===== config.mk =====
export PLATFORM = ihp-sg13g2
export DESIGN_NAME = tpu_seq_ctrl
export DESIGN_NICKNAME = d
export VERILOG_FILES = /design/src/rtl/tpu_seq_ctrl.sv
export SDC_FILE = /design/constraint.sdc
export NUM_CORES = 1
export LEC_CHECK = 0
export BUFFER_PORTS_ARGS = -buffer_cell sg13g2_buf_4
export CAP_MARGIN = 20
export CORE_MARGIN = 20
export CORE_UTILIZATION = 39
export CTS_BUF_LIST = sg13g2_buf_4
export CTS_CLUSTER_SIZE = 6
export DETAILED_ROUTE_END_ITERATION = 12
export PLACE_DENSITY = 0.9
export SYNTH_ARGS = -nofsm -noshare
export SYNTH_HDL_FRONTEND = slang
export SYNTH_SLANG_ARGS = --single-unit
export TNS_END_PERCENT = 100

===== constraint.sdc =====
create_clock -name clk -period 2.8 [get_ports clk]
set_input_delay 0.42 -clock clk [delete_from_list [all_inputs] [get_ports clk]]
set_output_delay 0.42 -clock clk [all_outputs]
set_load 0.05 [all_outputs]

===== src/rtl/tpu_seq_ctrl.sv =====
// tpu_seq_ctrl: memory-mapped sequencer for the TPU matrix-multiply datapath.
//
// Decodes host writes into A/B/C buffer strobes and row indices, runs the
// IDLE -> CLEAR -> RUN -> DONE matrix-multiply sequence, and exposes a status
// register with busy, sticky done/error flags, accumulate mode and the cycle
// count of the last run.
//
// Ports:
//   clk, rst_n        clock, asynchronous active-low reset
//   r_w, addr, dataIn host access (r_w=1 write), byte address, write data
//   stat_rdata        status word, non-zero only while reading STAT_ADDR
//   a_wr_en, a_row    A buffer write strobe and row index
//   b_wr_en           B buffer write strobe
//   c_wr_en, c_row,   C buffer write strobe, row index and DATAW-word index
//   c_half              within the row
//   sys_en, sys_clr   systolic array advance enable and accumulator clear
//   busy, done_irq    run in progress, one-cycle completion pulse
//
// Optional build macro TPU_SEQ_PERF_EN adds a saturating 16-bit completed-run
// counter readable at stat_rdata[47:32].
module tpu_seq_ctrl #(
  parameter int unsigned       DIM       = 8,
  parameter int unsigned       BITS_AB   = 8,
  parameter int unsigned       BITS_C    = 16,
  parameter int unsigned       ADDRW     = 16,
  parameter int unsigned       DATAW     = 64,
  parameter logic [ADDRW-1:0]  BASE_A    = 'h0100,
  parameter logic [ADDRW-1:0]  BASE_B    = 'h0200,
  parameter logic [ADDRW-1:0]  BASE_C    = 'h0300,
  parameter logic [ADDRW-1:0]  CTRL_ADDR = 'h0400,
  parameter logic [ADDRW-1:0]  STAT_ADDR = 'h0408
) (
  input  logic                   clk,
  input  logic                   rst_n,
  input  logic                   r_w,
  input  logic [ADDRW-1:0]       addr,
  input  logic [DATAW-1:0]       dataIn,
  output logic [DATAW-1:0]       stat_rdata,
  output logic                   a_wr_en,
  output logic [$clog2(DIM)-1:0] a_row,
  output logic                   b_wr_en,
  output logic                   c_wr_en,
  output logic [$clog2(DIM)-1:0] c_row,
  output logic [((DIM*BITS_C/DATAW) > 1 ? $clog2(DIM*BITS_C/DATAW) : 1)-1:0] c_half,
  output logic                   sys_en,
  output logic                   sys_clr,
  output logic                   busy,
  output logic                   done_irq
);

  localparam int unsigned RowW     = $clog2(DIM);
  localparam int unsigned HalfRat  = DIM * BITS_C / DATAW;
  localparam int unsigned HalfW    = (HalfRat > 1) ? $clog2(HalfRat) : 1;
  localparam bit          HalfEn   = (HalfRat > 1);
  localparam int unsigned CntW     = $clog2(3 * DIM - 1);
  localparam int unsigned AbShift  = $clog2(DIM * BITS_AB / 8);
  localparam int unsigned CShift   = $clog2(DIM * BITS_C / 8);
  localparam int unsigned DwShift  = $clog2(DATAW / 8);
  localparam int unsigned SzAb     = DIM * DIM * BITS_AB / 8;
  localparam int unsigned SzC      = DIM * DIM * BITS_C / 8;

  localparam logic [ADDRW-1:0] SzAbW   = ADDRW'(SzAb);
  localparam logic [ADDRW-1:0] SzCW    = ADDRW'(SzC);
  // Count value seen during the final RUN cycle (3*DIM-2 cycles, from 0).
  localparam logic [CntW-1:0]  RunLast = CntW'(3 * DIM - 3);

  typedef enum logic [1:0] {StIdle, StClear, StRun, StDone} state_e;

  state_e          state_q, state_d;
  logic [CntW-1:0] count_q, count_d;
  logic            acc_q;
  logic            done_q;
  logic            err_q;
  logic [15:0]     last_q;
  logic [15:0]     perf_cnt;

  logic [ADDRW-1:0] off_a, off_b, off_c;
  logic             in_a, in_b, in_c;
  logic             idle, ctrl_wr, stat_rd, start, err_set;
  logic [63:0]      stat_word;

  // Address decode
  assign off_a = addr - BASE_A;
  assign off_b = addr - BASE_B;
  assign off_c = addr - BASE_C;
  assign in_a  = (addr >= BASE_A) && (off_a < SzAbW);
  assign in_b  = (addr >= BASE_B) && (off_b < SzAbW);
  assign in_c  = (addr >= BASE_C) && (off_c < SzCW);

  assign idle    = (state_q == StIdle);
  assign ctrl_wr = r_w && (addr == CTRL_ADDR);
  assign stat_rd = !r_w && (addr == STAT_ADDR);
  assign start   = ctrl_wr && idle && dataIn[0];

  // Any buffer/CTRL write while busy is dropped and flagged; a CTRL write
  // without the start bit is flagged and otherwise ignored.
  assign err_set = (r_w && !idle && (in_a || in_b || in_c || (addr == CTRL_ADDR))) ||
                   (ctrl_wr && idle && !dataIn[0]);

  assign a_wr_en = r_w && in_a && idle;
  assign b_wr_en = r_w && in_b && idle;
  assign c_wr_en = r_w && in_c && idle;

  // Row indices are only meaningful alongside their strobe; held at 0 otherwise.
  assign a_row  = a_wr_en ? off_a[AbShift +: RowW] : '0;
  assign c_row  = c_wr_en ? off_c[CShift +: RowW] : '0;
  assign c_half = (c_wr_en && HalfEn) ? off_c[DwShift +: HalfW] : '0;

  // FSM next state and outputs
  always_comb begin
    state_d  = state_q;
    count_d  = count_q;
    sys_en   = 1'b0;
    sys_clr  = 1'b0;
    done_irq = 1'b0;
    busy     = 1'b1;
    unique case (state_q)
      StIdle: begin
        busy = 1'b0;
        if (start) state_d = StClear;
      end
      StClear: begin
        sys_clr = !acc_q;
        count_d = '0;
        state_d = StRun;
      end
      StRun: begin
        sys_en  = 1'b1;
        count_d = count_q + 1'b1;
        if (count_q == RunLast) state_d = StDone;
      end
      StDone: begin
        done_irq = 1'b1;
        state_d  = StIdle;
      end
      default: state_d = StIdle;
    endcase
  end

  always_ff @(posedge clk or negedge rst_n) begin
    if (!rst_n) begin
      state_q <= StIdle;
      count_q <= '0;
    end else begin
      state_q <= state_d;
      count_q <= count_d;
    end
  end

  // Mode, stickies and last-run cycle count. Sets take priority over clears.
  always_ff @(posedge clk or negedge rst_n) begin
    if (!rst_n) begin
      acc_q  <= 1'b0;
      done_q <= 1'b0;
      err_q  <= 1'b0;
      last_q <= '0;
    end else begin
      if (start) acc_q <= dataIn[1];

      if (state_q == StDone)      done_q <= 1'b1;
      else if (stat_rd || start)  done_q <= 1'b0;

      if (err_set)      err_q <= 1'b1;
      else if (stat_rd) err_q <= 1'b0;

      if (state_q == StDone) last_q <= 16'(count_q);
    end
  end

`ifdef TPU_SEQ_PERF_EN
  logic [15:0] run_cnt_q;

  always_ff @(posedge clk or negedge rst_n) begin
    if (!rst_n) begin
      run_cnt_q <= '0;
    end else if ((state_q == StDone) && (run_cnt_q != 16'hFFFF)) begin
      run_cnt_q <= run_cnt_q + 16'd1;
    end
  end

  assign perf_cnt = run_cnt_q;
`else
  assign perf_cnt = '0;
`endif

  assign stat_word  = {16'h0000, perf_cnt, last_q, 8'(DIM), 4'h0, acc_q, err_q, done_q, busy};
  assign stat_rdata = stat_rd ? DATAW'(stat_word) : '0;

  logic unused_bits;
  assign unused_bits = ^{dataIn, off_a, off_c};

endmodule


# Yosys cells after proc, flatten, opt, wreduce, memory -nomap -nowiden
# Cells that the tools add are included.
[op_classes]
addsub = 4
n_mul = 0
n_div = 0
magnitude_cmp = 6
eq_ne = 8
n_shift = 0
mux = 16
bitwise_logic = 0
reduce_logical = 30
[ops]
columns = ["op", "n"]
rows = [
  ["== test 16 x 11 -> 1 bit, second input constant", 2],
  [">= comparator 16 x 10 -> 1 bit, second input constant", 2],
  ["< comparator 16 x 7 -> 1 bit, second input constant", 2],
  ["subtractor 16 x 10 -> 16 bit, second input constant", 2],
  ["2-to-1 mux 21 bit", 1],
  [">= comparator 16 x 9 -> 1 bit, second input constant", 1],
  ["logical AND 1 bit", 16],
  ["< comparator 16 x 8 -> 1 bit, second input constant", 1],
  ["subtractor 16 x 9 -> 16 bit, second input constant", 1],
  ["one-hot mux 5 bit (2 select lines)", 1],
  ["2-to-1 mux 1 bit", 9],
  ["one-hot mux 2 bit (4 select lines)", 1],
  ["2-to-1 mux 3 bit", 2],
  ["nonzero test 2 bit", 3],
  ["adder 5 x 1 -> 5 bit, second input constant", 1],
  ["== test 5 bit, second input constant", 1],
  ["logical OR 1 bit", 5],
  ["== test 2 bit, second input constant", 2],
  ["logical NOT 1 bit", 4],
  ["2-to-1 mux 2 bit", 2],
  ["== test 2 x 1 -> 1 bit, second input constant", 1],
  ["logical NOT 2 bit", 1],
  ["inequality test 2 x 1 -> 1 bit, second input constant", 1],
  ["inequality test 2 bit, second input constant", 1],
  ["AND reduction 2 bit", 1],
]
[word_totals]
reg_bits = 15
latchBits = 0
ramBits = 0
romBits = 0
memories = 0

# Longest topological paths before layout
# Gate-level depths: netlist (run 1).
[depth]
depth_word = 9
mapped_depth = 6

# Least setup slack after synthesis (run 1)
# No wires, ideal clock.
[synth_timing]
path_type = "input -> output"
start = "input port r_w"
end = "output port a_row[0]"
arrival_time_ps = 1572
required_ps = 2380
setup_slack_ps = 808
cell_stages = 5
n_path_buf = 0
path_cell_list = "inv_1 > nor4_1 > nand4_1 > nor4_2 > and2_1"
[synth_via]
elab_chain_cells = 3
[synth_lines]
columns = ["element", "line", "text"]
rows = [
  ["start, declared", "35", "input logic r_w,"],
  ["logical AND 1 bit (2 in series)", "100", "assign a_wr_en = r_w && in_a && idle;"],
  ["via a_wr_en", "39", "output logic a_wr_en,"],
  ["2-to-1 mux 3 bit", "105", "assign a_row = a_wr_en ? off_a[AbShift +: RowW] : '0;"],
  ["end, declared", "40", "output logic [$clog2(DIM)-1:0] a_row,"],
]
# The timed path passes the listed nets, and every way through them passes these cells.

# Worst setup path after layout (run 1)
[layout_timing]
start = "input port addr[6]"
end = "output port stat_rdata[1]"
[layout_via]
elab_chain_cells = 3
[layout_lines]
columns = ["element", "line", "text"]
rows = [
  ["start, declared", "36", "input logic [ADDRW-1:0] addr,"],
  ["== test 16 x 11 -> 1 bit", "92", "assign stat_rd = !r_w && (addr == STAT_ADDR);"],
  ["logical AND 1 bit", "92", ""],
  ["2-to-1 mux 21 bit", "187", "assign stat_rdata = stat_rd ? DATAW'(stat_word) : '0;"],
  ["end, declared", "38", "output logic [DATAW-1:0] stat_rdata,"],
]
# No other way between the ends.

==> results of run 1 <==
==> flip-flops by register name, indices dropped and copies added, names as in the netlist <==
name / cells
acc_q: 1
count_q: 5
done_q: 1
err_q: 1
last_q: 5
state_q: 2
==> metal layers <==
| metal | wire length, µm | GRT usage (%) |
|---|---|---|
| Metal5 | 0 | 0 |
| Metal4 | 5 | 0 |
| Metal3 | 1950 | 7.93 |
| Metal2 | 3240 | 15.5 |
==> stage by stage <==
stage,util [%],cell area [µm²],worst slack [ns],hold WS [ns]
floorplan,-,2460,0.808,0.277
global placement,54.8,2700,0.788,0.291
detailed placement,54.8,2700,0.765,0.307
CTS,56.4,2780,0.761,0.317
global route,56.4,2780,0.647,0.334
finish,56.4,2780,0.773,0.309
==> path summary, 6_finish.rpt <==
path | endpoint | slack [ns] | cells past startpoint | start
hold / removal | done_q | 0.31 | 2 | done_q
setup / recovery | stat_rdata[1] | 0.77 | 7 | addr[6]
setup reg to reg | count_q[4] | 1.80 | 6 | state_q[0]
max in group asynchronous | err_q | 2.07 | 2 | rst_n
hold reg to reg | done_q | 0.31 | 2 | done_q
min in group asynchronous | count_q[2] | 0.45 | 1 | rst_n
==> report_power, final <==
| part | total (µW) | internal, µW | switching, µW |
|---|---|---|---|
| Combinational | 101 | 15.9 | 85.1 |
| Sequential | 276 | 276 | 0.278 |
| Clock | 116 | 66.3 | 49.5 |
| Total | 493 | 358 | 135 |
==> cells in the final DEF, fill, tap and decap left out, types with 3 or more instances in the layout <==
cell / Yosys / layout
buf_1: 56 / 4
nor2b_1: 5 / 5
dfrbpq_1: 15 / 15
a21oi_1: 3 / 3
mux2_1: 6 / 6
nand4_1: 4 / 4
inv_1: 10 / 11
buf_4: 0 / 49
o21ai_1: 7 / 7
and2_1: 17 / 17
nand3_1: 3 / 3
nor4_2: 4 / 4
nand2_1: 6 / 6
nor2_1: 7 / 7
tielo: 1 / 54
nand2b_1: 3 / 3
==> worst max-delay path, cell delays in order <==
cell and delay [ns]:
buf_4 0.07, nor4_2 0.14, nand4_1 0.18, nor4_2 0.35, buf_1 0.21, and2_1 0.12, buf_4 0.12
==> layout make-up <==
type / instances / area, µm²
Inverter: 10 / 54.4
Tie cell: 54 / 392
Sequential cell: 15 / 735
Clock buffer: 5 / 72.6
Clock inverter: 1 / 5.44
Fill cell: 285 / 2150
Multi-Input combinational cell: 80 / 855
Timing Repair Buffer: 48 / 668
==> logic make-up after synthesis <==
logic type | Yosys count | synth area share [%]
xor+xnor | 3 | 2.10
flops | 15 | 35.4
simple gates | 58 | 27.8
compound gates | 13 | 6.03
buf+inv | 68 | 23.1
other cells | 1 | 0.350
mux | 6 | 5.24
==> impl_metrics.csv, run 1 <==
group,metric,value,unit
synth,ys_types,26,
global_route,track_usage,5.60,%
die,die_area,12800,µm²
clock_tree,cts_sinks,15,
synth,yosysTopAreaCellShare,35.4,%
placed_design,hpwl,4.59,mm
clock_tree,cts_setup_buffers,0,
clock_tree,htree_levels,2,
critical_path,critPathCaptureType,"primary output",
synth,synth_top_area_cell,"dfrbpq_1",
clock_tree,ctsResizeCount,0,
timing,drv_fanout,0,
critical_path,cp.arrival,1.61,ns
synth,ys_ff_latch,15,
global_route,grt_max_degree,9,
placed_design,io_buffer_count,44,
route,routed_wl,5.20,mm
global_route,grt_pass1_vias,994,
clock_tree,numCtsBuffers,5,
timing,hold_viol,0,
clock_tree,worstSkewPairLatency,0.18,ns
timing,fin_crit,2.03,ns
route,drt_iter0_drc,42,
clock_tree,cts_hold_buffers,0,
timing,rsz0062_at_grt,"false",
timing,finalSetupViolCount,0,
cells_and_area,final_cell_count_no_fill,213,
route,drcViolationCount,0,
timing,slew_headroom,86.4,%
synth,ys_top_cells_by_area,"dfrbpq_1 35%, buf_1 20%, and2_1 7.4%",
job,maxCapViolations,0,
die,num_rows,18,
global_route,grt.overflow.total,0,
timing,finalCritPeriodShare,72.4,%
clock_tree,cts_tree,"built",
synth,avgSynthCellArea,12.7,µm²
cells_and_area,syn_to_final_growth,34.0,%
power_and_ir_drop,power,493,µW
route,wl_per_cell,24.4,µm
die,start_util,42.1,%
placed_design,dpl.cell_count,207,
timing,fin_tns_setup,0,ns
synth,synth_ff_type,"dfrbpq_1",
clock_tree,cts_root_buf,"buf_4",
synth,syn_inst,164,
synth,synth_common_cells,"56 x buf_1, 17 x and2_1, 15 x dfrbpq_1",
cells_and_area,nets,297,
route,dr.pass1.iters,2,
timing,finalMaxSlewViolations,0,
route,via_per_inst,4.40,
critical_path,path_class,"in -> out",
die,fp.dieW,113,µm
cells_and_area,drive_gt1_share,25.8,%
power_and_ir_drop,peakVddDrop,2490,µV
synth,yosysSeqAreaShare,35.4,%
hold_path,min_path_type,"reg -> reg",
cells_and_area,diodes,0,
synth,yosys_warnings,1,
synth,synth_most_common_cell,"buf_1",
die,dieHeight,113,µm
die,pin_count,161,
timing,tightest_slew,0.342,ns
critical_path,cp-start-kind,"input port",
critical_path,cp_max_fo,7,
route,antenna_left,0,
global_route,antenna_found_initial,0,
die,coreArea,4930,µm²
synth,syn-cell-area,2080,µm²
placed_design,gp_congestion,0.568,
clock_tree,cts_max_path_buffers,2,
status,status,"finished, final reports clean",
route,dr_total_vias,937,
power_and_ir_drop,p_per_area,177,nW/µm²
power_and_ir_drop,p_leak,0.152,µW
clock_tree,cts.clk_slew.worst_paths,0.03,ns
timing,finClkSkew,0.00414,ns
die,taps,0,
critical_path,critPathRequiredTime,2.38,ns
timing,max_freq,493,MHz
global_route,grt_pass1_wl,7.32,mm
Note: power is estimated with default switching activity, not from simulation.
==> inputs of run 2 (changes only) <==
Settings changed: CORE_UTILIZATION 39 to 32, PLACE_DENSITY 0.9 to 0.78.
Clock period 2.8 ns to 1.7 ns, I/O delays scaled along.
==> impl_metrics.csv, run 2 (same netlist as run 1, synthesis figures left out) <==
group,metric,value,unit
clock_tree,cts_tree,"built",
die,fp.dieW,121,µm
global_route,grt_use_metal4,0.0333,%
global_route,gr-usage-metal2,13.1,%
job,maxCapViolations,0,
timing,finClkSkew,0.00236,ns
placed_design,hpwl,4.72,mm
timing,max_freq,643,MHz
clock_tree,cts.clk_slew.worst_paths,0.03,ns
global_route,antenna_found_initial,0,
global_route,grt.overflow.total,0,
critical_path,regToRegStartpoint,"state_q[1]",
route,wl_per_cell,24.4,µm
clock_tree,cts_sinks,15,
timing,drv_fanout,0,
route,routed_wl,5.24,mm
cells_and_area,final_cell_mix,"54 x tielo, 49 x buf_4, 17 x and2_1",
global_route,grt_pass1_wl,7.50,mm
power_and_ir_drop,p_leak,0.220,µW
timing,rsz0062_at_grt,"false",
critical_path,r2r-end,"acc_q",
critical_path,cp_slowest_cell,"nor4_2",
route,antenna_left,0,
cells_and_area,diodes,0,
clock_tree,cts_hold_buffers,0,
global_route,top_usage_layer,"Metal2",
critical_path,crit_start,"addr[6]",
route,drcViolationCount,0,
cells_and_area,drive_gt1_share,25.6,%
hold_path,min_path_type,"in -> async",
global_route,use_metal3,7.28,%
clock_tree,numCtsBuffers,5,
power_and_ir_drop,peakVddDrop,2040,µV
power_and_ir_drop,p_per_area,289,nW/µm²
die,num_rows,20,
route,dr_total_vias,952,
timing,fin_tns_setup,0,ns
critical_path,cp_max_fo,8,
timing,tightest_slew,0.233,ns
global_route,grt_pass1_vias,1055,
cells_and_area,mostFrequentLayoutCell,"tielo",
critical_path,endpoint,"stat_rdata[20]",
clock_tree,cts_setup_buffers,0,
critical_path,crit_chain,"buf_4 -> nor4_2 -> nand4_1 -> nor4_2 -> buf_1 -> and2_1 -> buf_4",
critical_path,cp-start-kind,"input port",
timing,hold_viol,0,
placed_design,gp_congestion,0.568,
global_route,grt_max_degree,9,
timing,finalSetupViolCount,0,
global_route,track_usage,4.92,%
cells_and_area,nets,299,
timing,finalCritPeriodShare,91.5,%
timing,finalMaxSlewViolations,0,
die,taps,0,
placed_design,io_buffer_count,44,
timing,hold_slack,0.269,ns
timing,fin_crit,1.55,ns
critical_path,reg2reg_depth,4,
critical_path,critical-path-max-stage-delay,0.21,ns
clock_tree,cts_root_buf,"buf_4",
clock_tree,worstSkewPairLatency,0.18,ns
critical_path,critPathRequiredTime,1.44,ns
route,via_per_inst,4.43,
cells_and_area,syn_to_final_growth,34.7,%
status,status,"finished, final reports clean",
die,pin_count,161,
die,dieHeight,121,µm
die,start_util,34.3,%
clock_tree,cts_max_path_buffers,2,
timing,slew_headroom,90.7,%
cells_and_area,top_regs,"count_q x5, last_q x5, state_q x2",
route,dr.pass1.iters,4,
clock_tree,ctsResizeCount,0,
critical_path,cp.arrival,1.30,ns
die,coreArea,6060,µm²
die,die_area,14500,µm²
critical_path,path_class,"in -> out",
critical_path,rrSetupSlack,0.67,ns
route,drt_iter0_drc,52,
cells_and_area,n_fill_cell,375,
clock_tree,htree_levels,2,
critical_path,critPathCaptureType,"primary output",
-- run 2: metal layers --
metal   wire (µm)  part of all wire, %  vias up
Metal1          -                    -      544
Metal2       3190                   61      387
Metal3       1980                   38       21
Metal4         66                  1.3        0
Metal5          0                    0        -
-- run 2: worst min-delay path by stage --
stage,from,end,slack [ns],cells past startpoint
2_1_floorplan,done_q,done_q,0.28,2
3_3_place_gp,state_q[0],state_q[1],0.27,1
3_5_place_dp,state_q[0],state_q[1],0.28,1
4_1_cts,rst_n,count_q[1],0.26,1
5_1_grt,rst_n,count_q[1],0.26,1
6_report,rst_n,count_q[1],0.27,1
-- run 2: through the flow --
step	setup slack (ns)	std cells	power (µW)	utilization, %	instance area (µm²)
finish	0.145	215	808	46.1	2800
global route	0.0343	215	839	46.1	2800
CTS	0.136	215	807	46.1	2800
detailed placement	0.140	209	620	44.9	2720
global placement	0.149	209	618	44.9	2720
floorplan	0.0383	217	607	-	2460
-- run 2: report_power, final --
part / switching (µW) / internal (µW) / total [µW]
combinational: 141 / 26.6 / 168
clock: 75.0 / 109 / 184
sequential: 0.435 / 455 / 455
total: 217 / 591 / 808
-- run 2: layout make-up --
class	count	area (µm²)	area share, %
repair buffers	50	682	24.4
clock buffers	5	72.6	2.60
clock inverters	1	5.44	0.195
inverters	10	54.4	1.95
tie cells	54	392	14.0
flip-flops and latches	15	735	26.3
multi-input cells	80	855	30.6
-- run 2: worst max-delay path: cells and delay by family --
| family | cells | cell delay, ns |
|---|---|---|
| buf+inv | 3 | 0.38 |
| simple gates | 4 | 0.67 |
==> inputs of run 3 (changes only) <==
Settings changed: BUFFER_PORTS_ARGS -buffer_cell sg13g2_buf_4 to unset, CORE_AREA set to 20 20 83 86, CORE_MARGIN 20 to unset, CORE_UTILIZATION 32 to unset, CTS_BUF_LIST sg13g2_buf_4 to sg13g2_buf_8, DIE_AREA set to 0 0 103 106, DONT_BUFFER_PORTS set to 1, PLACE_DENSITY 0.78 to 0.73.
==> impl_metrics.csv, run 3 (same netlist as run 1, synthesis figures left out) <==
group,metric,value,unit
cells_and_area,drive_gt1_share,13.0,%
timing,rsz0062_at_grt,"false",
clock_tree,numCtsBuffers,5,
timing,finalSetupViolCount,0,
critical_path,crit_start,"addr[6]",
placed_design,hpwl,4.61,mm
critical_path,critical_path_buf_inv_count,2,
timing,hold_viol,0,
timing,worst_slack,0.144,ns
critical_path,r2r-end,"acc_q",
placed_design,placed_cell_area,2430,µm²
timing,finClkSkew,0.00181,ns
job,maxCapViolations,0,
critical_path,cp_max_fo,7,
placed_design,io_buffer_count,0,
critical_path,regToRegStartpoint,"state_q[1]",
route,drcViolationCount,0,
critical_path,endpoint,"stat_rdata[18]",
route,drt_iter0_drc,42,
timing,finalMaxSlewViolations,0,
clock_tree,cts_sinks,15,
clock_tree,htree_levels,2,
die,start_util,55.0,%
timing,slew_headroom,89.4,%
die,dieHeight,106,µm
cells_and_area,syn_to_final_growth,24.5,%
status,status,"finished, final reports clean",
cells_and_area,top_regs,"count_q x5, last_q x5, state_q x2",
die,num_rows,16,
cells_and_area,mostFrequentLayoutCell,"tielo",
timing,max_freq,643,MHz
timing,fin_crit,1.56,ns
timing,finalCritPeriodShare,91.5,%
cells_and_area,diodes,0,
critical_path,crit_chain,"nor4_2 -> nand4_1 -> nor4_2 -> buf_1 -> and2_1 -> buf_8",
die,fp.dieW,103,µm
clock_tree,cts_hold_buffers,0,
route,routed_wl,5.21,mm
global_route,grt_pass1_vias,969,
die,pin_count,161,
route,dr_total_vias,937,
critical_path,path_class,"in -> out",
route,wl_per_cell,27.1,µm
global_route,grt_max_degree,16,
die,die_area,10900,µm²
clock_tree,cts_max_path_buffers,2,
critical_path,critPathCaptureType,"primary output",
hold_path,min_path_type,"in -> async",
critical_path,cp_slowest_cell,"nor4_2",
power_and_ir_drop,power,904,µW
critical_path,crit_path_frequent_cell,"nor4_2",
critical_path,reg2reg_depth,4,
critical_path,cp-start-kind,"input port",
cells_and_area,nets,276,
critical_path,critPathTopFamily,"simple AND/OR/NAND/NOR gates",
global_route,antenna_found_initial,0,
critical_path,cp.depth,6,
die,coreArea,3770,µm²
timing,drv_fanout,0,
global_route,grt_pass1_wl,7.32,mm
power_and_ir_drop,p_leak,0.0933,µW
power_and_ir_drop,p_per_area,350,nW/µm²
clock_tree,cts_tree,"built",
route,via_per_inst,4.88,
global_route,track_usage,6.64,%
power_and_ir_drop,peakVddDrop,1330,µV
critical_path,critPathRequiredTime,1.44,ns
global_route,grt.overflow.total,0,
placed_design,gp_congestion,0.573,
timing,fin_tns_setup,0,ns
route,dr.pass1.iters,4,
clock_tree,worstSkewPairLatency,0.14,ns
die,taps,0,
placed_design,place_ws,0.111,ns
cells_and_area,final_cell_mix,"54 x tielo, 19 x buf_8, 17 x and2_1",
critical_path,critical-path-max-stage-delay,0.27,ns
critical_path,rrSetupSlack,0.56,ns
route,antenna_left,0,
cells_and_area,final_cell_area,2580,µm²
clock_tree,cts.clk_slew.worst_paths,0.02,ns
timing,tightest_slew,0.265,ns
clock_tree,cts_root_buf,"buf_8",
critical_path,cp.arrival,1.30,ns
## run 3: power by group
part	total, µW	internal (µW)	switching (µW)
registers	457	456	0.464
clock network	315	217	97.6
logic	132	4.49	128
total	904	678	226
## run 3: routing by layer
metal	global-route usage (%)	routed length (µm)
Metal2	16.9	2730
Metal3	10.6	2330
Metal4	0	152
Metal5	0	0
## run 3: worst min-delay path by stage
stage	slack (ns)	end	startpoint
floorplan	0.28	done_q	done_q
finish	0.22	last_q[2]	rst_n
global placement	0.29	done_q	done_q
detailed placement	0.29	done_q	done_q
CTS	0.22	last_q[0]	rst_n
global route	0.21	last_q[2]	rst_n
## run 3: repair_timing
item                                    4_1_cts  5_1_grt
gates resized for setup                       0        0
setup buffers                                 0        4
endpoints found under the setup margin        0        4
## run 3: through the flow
step	util [%]	cells	hold slack (ns)
detailed placement	64.4	182	0.294
floorplan	-	217	0.277
CTS	67.7	188	0.216
global route	68.5	192	0.213
global placement	64.4	182	0.288
finish	68.5	192	0.215
## run 3: cell type report
class	instances	area, µm²
flip-flops and latches	15	735
repair buffers	27	425
clock buffers	5	118
multi-input cells	80	855
clock inverters	1	5.44
tie cells	54	392
inverters	10	54.4
fillers	186	1190
